--- config.mk ---
export PLATFORM = ihp-sg13g2
export DESIGN_NAME = instr_fetch_queue
export DESIGN_NICKNAME = d
export VERILOG_FILES = /design/src/rtl/fetch_pkg.sv /design/src/rtl/fetch_fifo.sv /design/src/rtl/instr_fetch_queue.sv
export SDC_FILE = /design/constraint.sdc
export NUM_CORES = 1
export LEC_CHECK = 0
export BUFFER_PORTS_ARGS = -buffer_cell sg13g2_buf_2
export CORE_MARGIN = 24
export CORE_UTILIZATION = 40
export CTS_CLUSTER_SIZE = 4
export DETAILED_ROUTE_END_ITERATION = 10
export PLACE_DENSITY = 0.61
export SYNTH_ARGS = -nofsm -noshare
export SYNTH_HDL_FRONTEND = slang
export SYNTH_SLANG_ARGS = --single-unit
--- constraint.sdc ---
create_clock -name Clk -period 3.5 [get_ports Clk]
set_input_delay 0.525 -clock Clk [delete_from_list [all_inputs] [get_ports Clk]]
set_output_delay 0.525 -clock Clk [all_outputs]
set_load 0.01 [all_outputs]
--- src/rtl/fetch_pkg.sv ---
// -----------------------------------------------------------------------------
// fetch_pkg
// Shared types and constants for the instruction fetch queue.
//   - fetch_state_e : fetch FSM states (IDLE / REQ / DISCARD)
//   - INSTR_W       : instruction word width
//   - OPCODE/FONTEA/DEST field positions, and instr_fields_t, a packed view
//     of an instruction word for the decode stage
// -----------------------------------------------------------------------------
package fetch_pkg;

  localparam int INSTR_W    = 32;

  localparam int OPCODE_MSB = 31;
  localparam int OPCODE_LSB = 29;
  localparam int FONTEA_MSB = 28;
  localparam int FONTEA_LSB = 27;
  localparam int DEST_MSB   = 26;
  localparam int DEST_LSB   = 25;

  typedef struct packed {
    logic [OPCODE_MSB-OPCODE_LSB:0] opcode;
    logic [FONTEA_MSB-FONTEA_LSB:0] fonte_a;
    logic [DEST_MSB-DEST_LSB:0]     dest;
    logic [DEST_LSB-1:0]            rest;
  } instr_fields_t;

  typedef enum logic [1:0] {
    ST_IDLE    = 2'd0,  // no request outstanding
    ST_REQ     = 2'd1,  // request outstanding, data will be enqueued
    ST_DISCARD = 2'd2   // request outstanding, data will be dropped
  } fetch_state_e;

endpackage

--- src/rtl/fetch_fifo.sv ---
// -----------------------------------------------------------------------------
// fetch_fifo
// DEPTH x W synchronous FIFO with wrap-around pointers and a flush.
// Ports:
//   clk, rst_n   : clock, async active-low reset
//   push         : write push_data (ignored when full unless popping too)
//   push_data    : entry to write
//   pop          : advance head (ignored when empty)
//   flush        : discard all entries (wins over push/pop)
//   head         : current head entry, all zeros when empty
//   count        : occupancy 0..DEPTH
//   empty, full  : occupancy flags
// -----------------------------------------------------------------------------
module fetch_fifo #(
  parameter  int DEPTH = 4,
  parameter  int W     = 64,
  localparam int PW    = $clog2(DEPTH),
  localparam int CW    = $clog2(DEPTH + 1)
) (
  input  logic          clk,
  input  logic          rst_n,
  input  logic          push,
  input  logic [W-1:0]  push_data,
  input  logic          pop,
  input  logic          flush,
  output logic [W-1:0]  head,
  output logic [CW-1:0] count,
  output logic          empty,
  output logic          full
);

  logic [W-1:0]  r_mem [DEPTH];
  logic [PW-1:0] r_wr_ptr;
  logic [PW-1:0] r_rd_ptr;
  logic [CW-1:0] r_count;
  logic          w_push;
  logic          w_pop;

  assign empty = (r_count == '0);
  assign full  = (r_count == CW'(DEPTH));
  assign count = r_count;

  // Head is forced to zero when empty so stale storage never leaks out.
  assign head  = empty ? '0 : r_mem[r_rd_ptr];

  assign w_pop  = pop && !empty;
  assign w_push = push && (!full || w_pop);

  // NOTE: storage has no reset; validity is tracked by the pointers/count,
  // which keeps the array a plain register file without a reset tree.
  always_ff @(posedge clk) begin
    if (w_push && !flush) begin
      r_mem[r_wr_ptr] <= push_data;
    end
  end

  // NOTE: sequential state uses non-blocking assignments so every register
  // samples the pre-edge values, independent of statement order.
  always_ff @(posedge clk or negedge rst_n) begin
    if (!rst_n) begin
      r_wr_ptr <= '0;
      r_rd_ptr <= '0;
      r_count  <= '0;
    end else if (flush) begin
      r_wr_ptr <= '0;
      r_rd_ptr <= '0;
      r_count  <= '0;
    end else begin
      if (w_push) r_wr_ptr <= r_wr_ptr + PW'(1);  // DEPTH is a power of two: wraps
      if (w_pop)  r_rd_ptr <= r_rd_ptr + PW'(1);
      case ({w_push, w_pop})
        2'b10:   r_count <= r_count + CW'(1);
        2'b01:   r_count <= r_count - CW'(1);
        default: r_count <= r_count;
      endcase
    end
  end

endmodule

--- src/rtl/instr_fetch_queue.sv ---
// -----------------------------------------------------------------------------
// instr_fetch_queue
// Fetch stage: owns the PC, requests words from instruction memory over a
// req/ack handshake, and queues {instruction, PC} pairs for the core.
// Ports:
//   Clk, Rst_n          : clock, async active-low reset
//   MemReq, MemAddr     : read request (held until acked) and word address
//   MemAck, MemRdata    : read completion (counted only while MemReq=1), data
//   InstrValid, Instr,
//   InstrPC, InstrReady : head of the queue towards the core (valid/ready)
//   Redirect, RedirectPC: flush the queue and restart fetch at RedirectPC
//   Halt                : block new requests (outstanding one completes)
//   Count               : queue occupancy
// -----------------------------------------------------------------------------
module instr_fetch_queue
  import fetch_pkg::*;
#(
  parameter  int            AW       = 32,
  parameter  int            DEPTH    = 4,
  parameter  logic [AW-1:0] RESET_PC = '0,
  localparam int            CW       = $clog2(DEPTH + 1)
) (
  input  logic               Clk,
  input  logic               Rst_n,
  output logic               MemReq,
  output logic [AW-1:0]      MemAddr,
  input  logic               MemAck,
  input  logic [INSTR_W-1:0] MemRdata,
  output logic               InstrValid,
  output logic [INSTR_W-1:0] Instr,
  output logic [AW-1:0]      InstrPC,
  input  logic               InstrReady,
  input  logic               Redirect,
  input  logic [AW-1:0]      RedirectPC,
  input  logic               Halt,
  output logic [CW-1:0]      Count
);

  fetch_state_e           r_state;
  fetch_state_e           w_state_next;
  logic [AW-1:0]          r_pc;
  logic [AW-1:0]          w_pc_next;
  logic [AW-1:0]          r_stale_addr;  // address held on the bus while discarding
  logic [AW-1:0]          w_stale_next;
  logic                   w_ack;
  logic                   w_push;
  logic                   w_pop;
  logic [CW:0]            w_count_after;
  logic [INSTR_W+AW-1:0]  w_head;
  logic                   w_empty;
  logic                   w_full;

  // Request outputs decode straight from state, so an async reset drops
  // MemReq immediately.
  assign MemReq  = (r_state != ST_IDLE);
  assign MemAddr = (r_state == ST_DISCARD) ? r_stale_addr : r_pc;

  assign w_ack  = MemAck && MemReq;
  assign w_push = (r_state == ST_REQ) && w_ack && !Redirect;
  assign w_pop  = !w_empty && InstrReady && !Redirect;

  // Occupancy after this edge, used to decide whether to keep requesting.
  assign w_count_after = {1'b0, Count} + {{CW{1'b0}}, w_push} - {{CW{1'b0}}, w_pop};

  fetch_fifo #(
    .DEPTH (DEPTH),
    .W     (INSTR_W + AW)
  ) u_fifo (
    .clk       (Clk),
    .rst_n     (Rst_n),
    .push      (w_push),
    .push_data ({MemRdata, MemAddr}),
    .pop       (w_pop),
    .flush     (Redirect),
    .head      (w_head),
    .count     (Count),
    .empty     (w_empty),
    .full      (w_full)
  );

  assign InstrValid       = !w_empty;
  assign {Instr, InstrPC} = w_head;

  always_ff @(posedge Clk or negedge Rst_n) begin
    if (!Rst_n) begin
      r_state      <= ST_IDLE;
      r_pc         <= RESET_PC;
      r_stale_addr <= RESET_PC;
    end else begin
      r_state      <= w_state_next;
      r_pc         <= w_pc_next;
      r_stale_addr <= w_stale_next;
    end
  end

  // NOTE: every output of this block is given a default first, so no path
  // leaves a variable unassigned and no latch is inferred.
  always_comb begin
    w_state_next = r_state;
    w_pc_next    = r_pc;
    w_stale_next = r_stale_addr;

    if (w_push) begin
      w_pc_next = r_pc + AW'(1);
    end

    case (r_state)
      ST_IDLE: begin
        if (!Halt && !w_full) w_state_next = ST_REQ;
      end
      ST_REQ: begin
        if (w_ack) begin
          w_state_next = (!Halt && (w_count_after < (CW+1)'(DEPTH))) ? ST_REQ : ST_IDLE;
        end
      end
      ST_DISCARD: begin
        if (w_ack) w_state_next = Halt ? ST_IDLE : ST_REQ;
      end
      default: w_state_next = ST_IDLE;
    endcase

    // Redirect overrides everything: the queue is flushed, so space is
    // guaranteed. A request still in flight must finish on the bus first,
    // with its data dropped.
    if (Redirect) begin
      w_pc_next = RedirectPC;
      if (MemReq && !w_ack) begin
        w_state_next = ST_DISCARD;
        w_stale_next = MemAddr;
      end else begin
        w_state_next = Halt ? ST_IDLE : ST_REQ;
      end
    end
  end

endmodule

# After elaboration in Yosys (flattened, before gate mapping)
# Memories as Yosys holds them, arrays and structs flattened.
# Cells that the tools add are included.
# totals
ram_bits	256
out_inout_bits	101
ff_bits	73
memories	1
input_bits	70
# classes
n_eq_ne	8
addsub	7
muxes	20
n_reduce_logical	26
order_cmp	1
# memory_table
name	depth	width	rd	rd_clocked_by_memory_dff	write_ports	line	text
u_fifo.r_mem	4	64	1	0	1	fetch_fifo.sv:32	logic [W-1:0] r_mem [DEPTH];
# ops
cell	n
$mux W32	3
$mux W64	1
$add A32 B1 Y32 const B	1
$mux W2	9
$logic_and A1 B1 Y1	11
$ne A3 B3 Y1 const B	3
$reduce_bool A2 Y1	4
$pmux W2 S3	1
$pmux W3 S2	1
$logic_not A1 Y1	5
$add A2 B1 Y2 const B	2
$add A3 B1 Y4	1
$eq A2 B1 Y1 const B	2
$eq A2 B2 Y1 const B	2
$lt A4 B3 Y1 const B	1
$mux W1	4
$sub A4 B1 Y4	1
$add A3 B1 Y3 const B	1
$eq A3 B3 Y1 const B	1
$logic_not A3 Y1	1
$mux W3	1
$reduce_and A3 Y1	1
$reduce_bool A3 Y1	1
$sub A3 B1 Y3 const B	1
3 further kinds	3

# Logic depth before layout (Yosys ltp)
# Gate-level depths: netlist (run 1).
# depth
depth_word	12
ltp_mapped	8

# By module
# A second synthesis (run 1) with hierarchy kept.
# unflattened
hier_cells	1092
area_unflattened_um2	29003.2
# modules_own_cells
mod	area_per_inst_um2	n_inst	seq_area_each_um2	cells_each
fetch_fifo	22553.0	1	12884.1	753
instr_fetch_queue	6450.2	1	3233.3	339

# Worst setup path before layout (run 1)
# OpenSTA, ideal clock, no wires.
# synth_path
path_type	input to register
from	input MemAck
to	register r_pc[24]
arrival_ps	1433
setup_ps	128
cell_stages	8
path_slack_ps	1939
t_required_ps	3372
path_cell_list	buf_8 -> nand3b_1 -> buf_4 -> nor4_2 -> buf_8 -> nand4_1 -> xor2_1 -> o21ai_1
# synth_via
elab_chain_len	4
# synth_rtl
item	line	text
from (decl)	instr_fetch_queue.sv:27	input logic MemAck,
$logic_and A1 B1 Y1	instr_fetch_queue.sv:58	assign w_ack = MemAck && MemReq;
$logic_and A1 B1 Y1 (2 in series)	instr_fetch_queue.sv:59	assign w_push = (r_state == ST_REQ) && w_ack && !Redirect;
$reduce_bool A2 Y1 (no line)	-	
to (signal assigned)	instr_fetch_queue.sv:91	r_pc <= w_pc_next;
to (decl)	instr_fetch_queue.sv:41	logic [AW-1:0] r_pc;
# Every way passes these cells.
# A chain may end at the register's enable or synchronous reset.

# Worst setup path after layout (run 1)
# layout_path
from	register r_state[0]
to	output MemAddr[26]
# layout_via
elab_chain_len	2
# layout_rtl
item	line	text
from (decl)	instr_fetch_queue.sv:39	fetch_state_e r_state;
from (signal assigned)	instr_fetch_queue.sv:90	r_state <= w_state_next;
$eq A2 B2 Y1	instr_fetch_queue.sv:56	assign MemAddr = (r_state == ST_DISCARD) ? r_stale_addr : r_pc;
$mux W32	instr_fetch_queue.sv:56	
to (decl)	instr_fetch_queue.sv:26	output logic [AW-1:0] MemAddr,
# Every way passes these cells.

==> metrics.csv, run 1 <==
metric;value;unit
status;finished, violations left;
violated checks;max-fanout violations;
nets;1713;
share of cells above drive strength 1;18.1;%
Crit path required time;2970;ps
Critical Path Stages;5;
Post-route DRC;0;
Cell Area, Synth;28400;µm²
total die area;98900;µm²
crit path max fanout;8;
I/O Pins;171;
Placer Congestion;0.510;
pre-CTS WS;1080;ps
pins over their fanout limit;1;
largest net degree at the start of global routing;17;
Die W;314;µm
worst setup margin;1010;ps
endpoints failing setup;0;
hold path depth;3;
max-slew violations;0;
DRT Pass-1 Iters;4;
clk root buf;buf_8;
Tot Pwr;0.0144;W
Fmax;402;MHz
Tcrit/Tclk final;71.1;%
R2R Setup Slk;1510;ps
relative slew slack;78.4;%
worst slew pin tran;542;ps
Max stage delay on crit path;330;ps
CTS sink cnt;329;
core area;69500;µm²
Post-DRT Antenna Nets;0;
crit start category;flip-flop;
Worst VDD drop;4.14;mV
leading area contributor after synthesis;dfrbpq_1;
Hold Path Class;primary input to flip-flop;
Crit path buffers/inverters;3;
clk slew on worst S/H paths;20;ps
DRT iter0 DRCs;374;
Hold Buf Count CTS;0;
GRT Resource Usage Total;7.29;%
CTS tree;built;
post-layout min period;2490;ps
starting density of the core;40.9;%
Pleak;2370;nW
RSZ-0062 raised after global routing;false;
post-CTS sizing;0;
CTS Buf Count;100;
worst skew pair latency;410;ps
Synth Register Bits;329;
IO buf count;170;
Via density;5.78;
first-pass GRT wire length;82.0;mm
H-tree levels;4;
R2R depth;7;
WP data arrival;1960;ps
clk_skew;7.37;ps
syn avg cell area;25.4;µm²
Avg WL per Cell;33.1;µm
Ant. Diodes;0;
chip height;314;µm
Tap Count;0;
Top Family by Delay on Critical Path;buffers and inverters;
vias;9566;
Yosys warnings;1;
Hold Vio Cnt, Final;0;
detailed-route wire length;54.7;mm
synth unique cells;34;
CP Cell Sequence;nor2b_1, buf_1, buf_1, mux2_1, buf_2;
critical path's slowest cell;nor2b_1;
critical path type;flip-flop to primary output;
antenna violations before repair;0;
total negative slack;0;ps
post-synthesis sequential area ratio;56.8;%
row count;69;
Mapped Cells;1118;
Worst setup EP type;primary output;
Area contributors post-synth;dfrbpq_1 (57%), mux2_1 (20%), mux4_1 (8.6%);
GRT overflow;0;
Area growth syn-to-layout;28.6;%
CTS Buffer Depth;3;
Post-CTS Setup Bufs;0;
Pwr Density;395;nW/µm²
Detail Placement HPWL;41.0;mm
cell repeated most along the worst path;buf_1;
MaxCap Viol Count;0;
top cell type's share of synthesized area;56.8;%
vias in the first global route;10800;
==> worst paths after layout <==
kind,startpoint,endpoint
setup reg to reg,r_state[1],r_pc[14]
hold reg to reg,u_fifo.r_mem[0][26],u_fifo.r_mem[0][26]
setup / recovery,r_state[0],MemAddr[26]
min in group asynchronous,Rst_n,r_pc[19]
hold / removal,RedirectPC[19],r_pc[19]
max in group asynchronous,Rst_n,r_stale_addr[12]
==> power by group <==
part / internal, W / switching (W)
registers: 0.00638 / 0.000332
logic: 0.000926 / 0.000548
clock network: 0.00464 / 0.00159
total: 0.0119 / 0.00247
==> worst reg2reg max path, stage by stage, from the launching register on <==
cell and delay (ps):
dfrbpq_1 190, buf_1 140, nand3b_1 380, nor3_1 460
buf_1 240, nand4_1 190, xor2_1 150, o21ai_1 100
==> final cells by class <==
| cell class | instances | area (µm²) |
|---|---|---|
| Fill cell | 3579 | 33000 |
| Inverter | 10 | 56.2 |
| Clock buffer | 113 | 5100 |
| Tie cell | 256 | 1860 |
| Clock inverter | 2 | 12.7 |
| Multi-Input combinational cell | 665 | 11000 |
| Timing Repair Buffer | 281 | 2370 |
| Sequential cell | 329 | 16100 |
==> cells in the mapped netlist <==
| cell type | number |
|---|---|
| xnor2_1 | 12 |
| nand2_2 | 1 |
| or4_1 | 2 |
| xor2_1 | 25 |
| nor4_2 | 2 |
| mux4_1 | 64 |
| mux2_1 | 320 |
| nor2_1 | 20 |
| inv_2 | 1 |
| nand4_1 | 20 |
| nor2b_1 | 3 |
| dfrbpq_1 | 329 |
| or2_1 | 1 |
| buf_8 | 10 |
| buf_4 | 22 |
| nor4_1 | 3 |
| a221oi_1 | 1 |
| buf_16 | 1 |
| or3_1 | 1 |
| and4_1 | 3 |
| and2_1 | 72 |
| buf_1 | 63 |
| o21ai_1 | 33 |
| a21o_1 | 1 |
| buf_2 | 17 |
| tiehi | 1 |
| a22oi_1 | 2 |
| a21oi_1 | 10 |
| nand3b_1 | 2 |
| nand2_1 | 45 |
| nand3_1 | 13 |
| nor3_1 | 8 |
| nor2_2 | 1 |
| inv_1 | 9 |
==> routing by layer <==
layer / wire length [µm] / vias up / share of wire (%) / track usage [%]
Metal1: - / 5135 / - / -
Metal2: 29900 / 4367 / 55 / 17.7
Metal3: 24500 / 64 / 45 / 11.9
Metal4: 397 / 0 / 0.73 / 0.0302
Metal5: 0 / - / 0 / 0
==> registers in the layout, summed over array words and instances, names as in the netlist <==
register and flops:
u_fifo.r_mem 256, r_stale_addr 32, u_fifo.count 3, r_pc 32, u_fifo.r_rd_ptr 2, r_state 2
u_fifo.r_wr_ptr 2
==> cells in the final DEF (no fill, tap or decap), types with 2 or more instances in the layout <==
cell / instances
a22oi_1: 2
nand3_1: 13
nor4_2: 2
buf_16: 112
xnor2_1: 12
inv_1: 10
buf_2: 180
nor2b_1: 3
nand3b_1: 2
o21ai_1: 33
nand2_1: 45
a21oi_1: 10
dfrbpq_1: 329
mux4_1: 64
nand4_1: 20
xor2_1: 25
nor3_1: 8
buf_1: 100
and4_1: 3
and2_1: 72
or4_1: 2
tiehi: 256
nor4_1: 3
mux2_1: 320
inv_2: 2
nor2_1: 20
==> metrics by stage <==
stage	std cells	hold WS, ps	instance area [µm²]	utilization [%]
after floorplan	1373	299	30200	-
after global placement	1541	308	31400	45.2
after detailed placement	1541	309	31400	45.2
after CTS	1656	234	36500	52.6
after global routing	1656	219	36500	52.6
final	1656	280	36500	52.6
==> kinds of logic (layout without fill, tap and decap cells) <==
family / after synthesis / count (layout) / synth area share (%)
xor+xnor: 37 / 37 / 1.89
mux: 384 / 384 / 29.0
flops: 329 / 329 / 56.8
buf+inv: 123 / 406 / 4.47
compound gates: 47 / 47 / 1.55
other cells: 1 / 256 / 0.0256
simple gates: 197 / 197 / 6.26
(Power assumes the default switching activity.)
==> run 2: changes to the inputs <==
==> constraint.sdc (replaced) <==
create_clock -name Clk -period 2.5 [get_ports Clk]
set_input_delay 0.375 -clock Clk [delete_from_list [all_inputs] [get_ports Clk]]
set_output_delay 0.375 -clock Clk [all_outputs]
set_load 0.01 [all_outputs]
==> metrics.csv, run 2 (synthesis gave the netlist of run 1 again) <==
metric;value;unit;change
status;finished, violations left;;
violated checks;max-fanout violations;;
crit path max fanout;8;;unchanged
critical path type;flip-flop to primary output;;
first-pass GRT wire length;81.9;mm;-0.11%
GRT overflow;0;;unchanged
CTS sink cnt;329;;unchanged
vias in the first global route;10700;;-0.85%
Area growth syn-to-layout;29.9;%;
endpoints failing setup;0;;unchanged
H-tree levels;4;;unchanged
leading cell type in the layout, fill and taps excluded;dfrbpq_1;;
Gate power share;10.3;%;about the same
Crit path required time;2120;ps;-850 ps
Pwr Density;550;nW/µm²;+39%
crit start category;flip-flop;;
nets;1730;;+0.99%
Biggest register;u_fifo.r_mem;;
CP Cell Sequence;nor2b_1, buf_1, buf_1, mux2_1, buf_2;;
Detail Placement HPWL;41.1;mm;about the same
clk_skew;8.67;ps;+1.30 ps
I/O Pins;171;;unchanged
starting density of the core;40.9;%;unchanged
Hold Vio Cnt, Final;0;;unchanged
Post-route DRC;0;;unchanged
Via density;5.73;;-0.81%
Post-Place Cell Area;31800;µm²;+1.1%
CTS Buffer Depth;3;;unchanged
most frequent cells in the layout;dfrbpq_1 (329), mux2_1 (320), tiehi (256), buf_2 (185), buf_16 (112);;
GRT Resource Usage Total;7.28;%;-0.011 points
biggest regs;u_fifo.r_mem x256, r_pc x32, r_stale_addr x32;;
IO buf count;170;;unchanged
pins over their fanout limit;1;;unchanged
Tap Count;0;;unchanged
clk root buf;buf_8;;
Critical Path Source;r_state[0];;
Reg power frac;46.4;%;about the same
switching pwr;0.00351;W;+42%
Max stage delay on crit path;320;ps;about the same
total die area;98900;µm²;unchanged
Tcrit/Tclk final;88.5;%;
RSZ-0062 raised after global routing;false;;
MaxCap Viol Count;0;;unchanged
worst setup margin;287;ps;-725 ps
Final Non-Filler Cells;1673;;+1.0%
WP data arrival;1840;ps;-120 ps
Post-CTS Setup Bufs;0;;unchanged
core area;69500;µm²;unchanged
row count;69;;unchanged
Placer Congestion;0.510;;about the same
Hold Buf Count CTS;0;;unchanged
critical path's slowest cell;mux2_1;;
Largest register FFs;256;;unchanged
clock power share;43.3;%;about the same
R2R Path Start;r_state[1];;
CTS tree;built;;
vias;9586;;+0.21%
Hold Path Class;primary input to flip-flop;;
clk slew on worst S/H paths;20;ps;about the same
design area;36900;µm²;+0.95%
total negative slack;0;ps;unchanged
CTS Buf Count;100;;unchanged
cell repeated most along the worst path;buf_1;;
post-CTS sizing;0;;unchanged
Pint;0.0167;W;+40%
chip height;314;µm;unchanged
Cells after DPL;1558;;+1.1%
Ant. Diodes;0;;unchanged
Post-DRT Antenna Nets;0;;unchanged
Avg WL per Cell;32.9;µm;-0.37%
worst slew pin tran;760;ps;+218 ps
Worst VDD drop;7.85;mV;+90%
Worst Hold Launch;RedirectPC[22];;
max-slew violations;0;;unchanged
relative slew slack;69.7;%;-8.7 points
Pleak;2350;nW;-1.1%
detailed-route wire length;55.1;mm;+0.65%
DRT iter0 DRCs;349;;-6.7%
share of cells above drive strength 1;19.2;%;+1.1 points
largest net degree at the start of global routing;17;;unchanged
Fillers;3611;;+0.89%
DRT Pass-1 Iters;4;;unchanged
pre-CTS WS;433;ps;-649 ps
antenna violations before repair;0;;unchanged
post-layout min period;2210;ps;
fin util;53.1;%;+0.50 points
worst skew pair latency;410;ps;about the same
switching fraction of total power;17.3;%;+0.17 points
Fmax;452;MHz;
Die W;314;µm;unchanged
Worst setup EP type;primary output;;
run 2: worst paths after layout:
check                                 endpoint  slack, ps  depth (start not counted)
setup reg to reg           u_fifo.r_mem[0][35]        590                          7
min in group asynchronous           r_state[0]        180                          1
setup / recovery                    MemAddr[5]        290                          5
max in group asynchronous      r_stale_addr[7]       1660                          4
hold / removal                        r_pc[22]        140                          3
hold reg to reg            u_fifo.r_mem[0][37]        310                          1
run 2: power groups by stage:
stage	Clock (W)	Combinational, W	Sequential (W)
after floorplan	0	0.00160	0.00926
after global placement	0	0.00208	0.00943
after detailed placement	0	0.00211	0.00945
after CTS	0.00883	0.00213	0.00941
after global routing	0.00908	0.00229	0.00950
final	0.00876	0.00210	0.00940
run 2: metal layers:
metal   global-route usage (%)  up-vias  wire length (µm)
Metal1                       -     5189                 -
Metal3                    11.9       66             24700
Metal4                       0        4               472
Metal2                    17.7     4327             29900
Metal5                       0        -                39
run 2: critical path, delay by kind of cell, from the launching register on:
kind	cells	cell delay [ps]
buffers and inverters	3	570
flip-flops	1	230
multiplexers	1	320
AND/OR/NAND/NOR	1	310
run 2: final cells by class:
cell class                      count  area, µm²  area share [%]
Clock buffer                      113       5100            13.8
Clock inverter                      2       12.7          0.0345
Inverter                           10       56.2           0.153
Multi-Input combinational cell    665      11000            29.8
Sequential cell                   329      16100            43.7
Tie cell                          256       1860            5.04
Timing Repair Buffer              298       2720            7.38
run 2: metrics by stage:
stage / hold slack, ps / total power, W
3_5_place_dp: 309 / 0.0116
2_1_floorplan: 299 / 0.0109
4_1_cts: 76.8 / 0.0204
5_1_grt: 93.3 / 0.0209
3_3_place_gp: 308 / 0.0115
6_report: 143 / 0.0203
==> run 3: changes to the inputs <==
--- a/config.mk
+++ b/config.mk
@@ -10,7 +10,8 @@
 export CORE_UTILIZATION = 40
 export CTS_CLUSTER_SIZE = 4
 export DETAILED_ROUTE_END_ITERATION = 10
-export PLACE_DENSITY = 0.61
+export PLACE_DENSITY = 0.71
+export SLEW_MARGIN = 10
 export SYNTH_ARGS = -nofsm -noshare
 export SYNTH_HDL_FRONTEND = slang
 export SYNTH_SLANG_ARGS = --single-unit
==> metrics.csv, run 3 (synthesis gave the netlist of run 1 again) <==
metric;value;unit;change
status;finished, violations left;;
violated checks;max-fanout violations;;
Area growth syn-to-layout;29.3;%;
vias in the first global route;11000;;+2.6%
Post-CTS Setup Bufs;0;;unchanged
Die W;314;µm;unchanged
Post-route DRC;0;;unchanged
most frequent cells in the layout;dfrbpq_1 (329), mux2_1 (320), tiehi (256), buf_2 (186), buf_16 (112);;
Tap Count;0;;unchanged
max-slew violations;0;;unchanged
Critical Path Source;u_fifo.count[0];;
Detail Placement HPWL;41.1;mm;+0.18%
Worst VDD drop;9.93;mV;+26%
Worst setup EP type;primary output;;
Fmax;459;MHz;+1.5%
Post-DRT Antenna Nets;0;;unchanged
DRT Pass-1 Iters;4;;unchanged
Reg-to-Reg End;u_fifo.r_mem[2][52];;
relative slew slack;73.8;%;+4.1 points
Hold Buf Count CTS;0;;unchanged
biggest regs;u_fifo.r_mem x256, r_pc x32, r_stale_addr x32;;
clk_skew;21.9;ps;+13.2 ps
R2R Setup Slk;660;ps;+70 ps
starting density of the core;40.9;%;unchanged
hold path depth;3;;unchanged
row count;69;;unchanged
vias;9750;;+1.7%
Pwr Density;551;nW/µm²;+0.33%
leading cell type in the layout, fill and taps excluded;dfrbpq_1;;
chip height;314;µm;unchanged
CTS tree;built;;
worst hold margin;123;ps;-19.7 ps
worst slew pin tran;658;ps;-102 ps
Largest register FFs;256;;unchanged
Pleak;2370;nW;+0.99%
total die area;98900;µm²;unchanged
MaxCap Viol Count;0;;unchanged
GRT Resource Usage Total;7.35;%;+0.075 points
R2R Path Start;u_fifo.count[1];;
share of cells above drive strength 1;18.6;%;-0.65 points
CTS Buf Count;100;;unchanged
Tcrit/Tclk final;87.2;%;-1.3 points
Avg WL per Cell;33.0;µm;+0.28%
clk root buf;buf_8;;
CTS sink cnt;329;;unchanged
R2R depth;8;;+1
Ant. Diodes;0;;unchanged
H-tree levels;4;;unchanged
largest net degree at the start of global routing;17;;unchanged
antenna violations before repair;0;;unchanged
Fillers;3523;;-2.4%
post-layout min period;2180;ps;-32.2 ps
Hold Vio Cnt, Final;0;;unchanged
CTS Buffer Depth;3;;unchanged
DRT iter0 DRCs;422;;+21%
Worst Hold Path EP;r_pc[28];;
critical path type;flip-flop to primary output;;
WP data arrival;1810;ps;-30 ps
IO buf count;170;;unchanged
endpoints failing setup;0;;unchanged
core area;69500;µm²;unchanged
worst skew pair latency;430;ps;+20 ps
Placer Congestion;0.533;;+4.4%
pins over their fanout limit;1;;unchanged
detailed-route wire length;55.2;mm;+0.22%
Hold Path Class;primary input to flip-flop;;
crit start category;flip-flop;;
nets;1729;;-0.058%
first-pass GRT wire length;83.4;mm;+1.8%
GRT overflow;0;;unchanged
Via density;5.83;;+1.8%
RSZ-0062 raised after global routing;false;;
Biggest register;u_fifo.r_mem;;
Register Area;16100;µm²;unchanged
Worst Hold Launch;RedirectPC[28];;
total negative slack;0;ps;unchanged
post-CTS sizing;0;;unchanged
area of the multi-input gates;11000;µm²;unchanged
clk slew on worst S/H paths;20;ps;about the same
I/O Pins;171;;unchanged
crit path max fanout;8;;unchanged
Crit path required time;2120;ps;about the same
run 3: changes by cell type in the layout (fill, tap and decap cells not counted):
cell / delta
buf_8: -6
buf_4: -6
buf_2: +1
buf_1: +10
run 3: worst max path at each step:
stage,end,cells after the start,slack [ps]
global placement,u_fifo.r_mem[1][39],7,580
finish,Instr[21],7,320
global route,Instr[19],7,140
detailed placement,u_fifo.r_mem[1][44],7,530
CTS,Instr[19],7,250
floorplan,r_pc[24],8,1090
run 3: final cells by class:
type	instances	area share [%]
sequential	329	43.9
inverter	10	0.153
multi-input combinational	665	30.0
tie	256	5.06
timing repair buffer	297	7.01
clock inverter	2	0.0346
clock buffer	113	13.9
run 3: stage by stage:
step | total power (W) | worst slack, ps | cell area [µm²] | utilization (%) | instances
2_1_floorplan | 0.0109 | 1090 | 30200 | - | 1373
6_report | 0.0202 | 319 | 36700 | 52.8 | 1672
5_1_grt | 0.0208 | 139 | 36700 | 52.8 | 1672
4_1_cts | 0.0203 | 253 | 36700 | 52.8 | 1672
3_3_place_gp | 0.0115 | 581 | 31600 | 45.5 | 1557
3_5_place_dp | 0.0115 | 529 | 31600 | 45.5 | 1557
run 3: per-layer routing:
metal	routed length, µm	global-route usage (%)	share of wire, %
Metal4	481	0.0129	0.87
Metal5	7	0	0.013
Metal3	25000	12.1	45
Metal2	29700	17.8	54
run 3: report_power, final:
group	switching, W	internal (W)	total, W
sequential	0.000465	0.00893	0.00939
combinational	0.000786	0.00131	0.00209
clock	0.00225	0.00650	0.00876
run 3: critical path, stage by stage (launching register included):
cell	delay [ps]
dfrbpq_1	200
buf_1	150
or3_1	310
buf_1	150
buf_1	180
buf_2	190
and2_1	120
buf_2	90
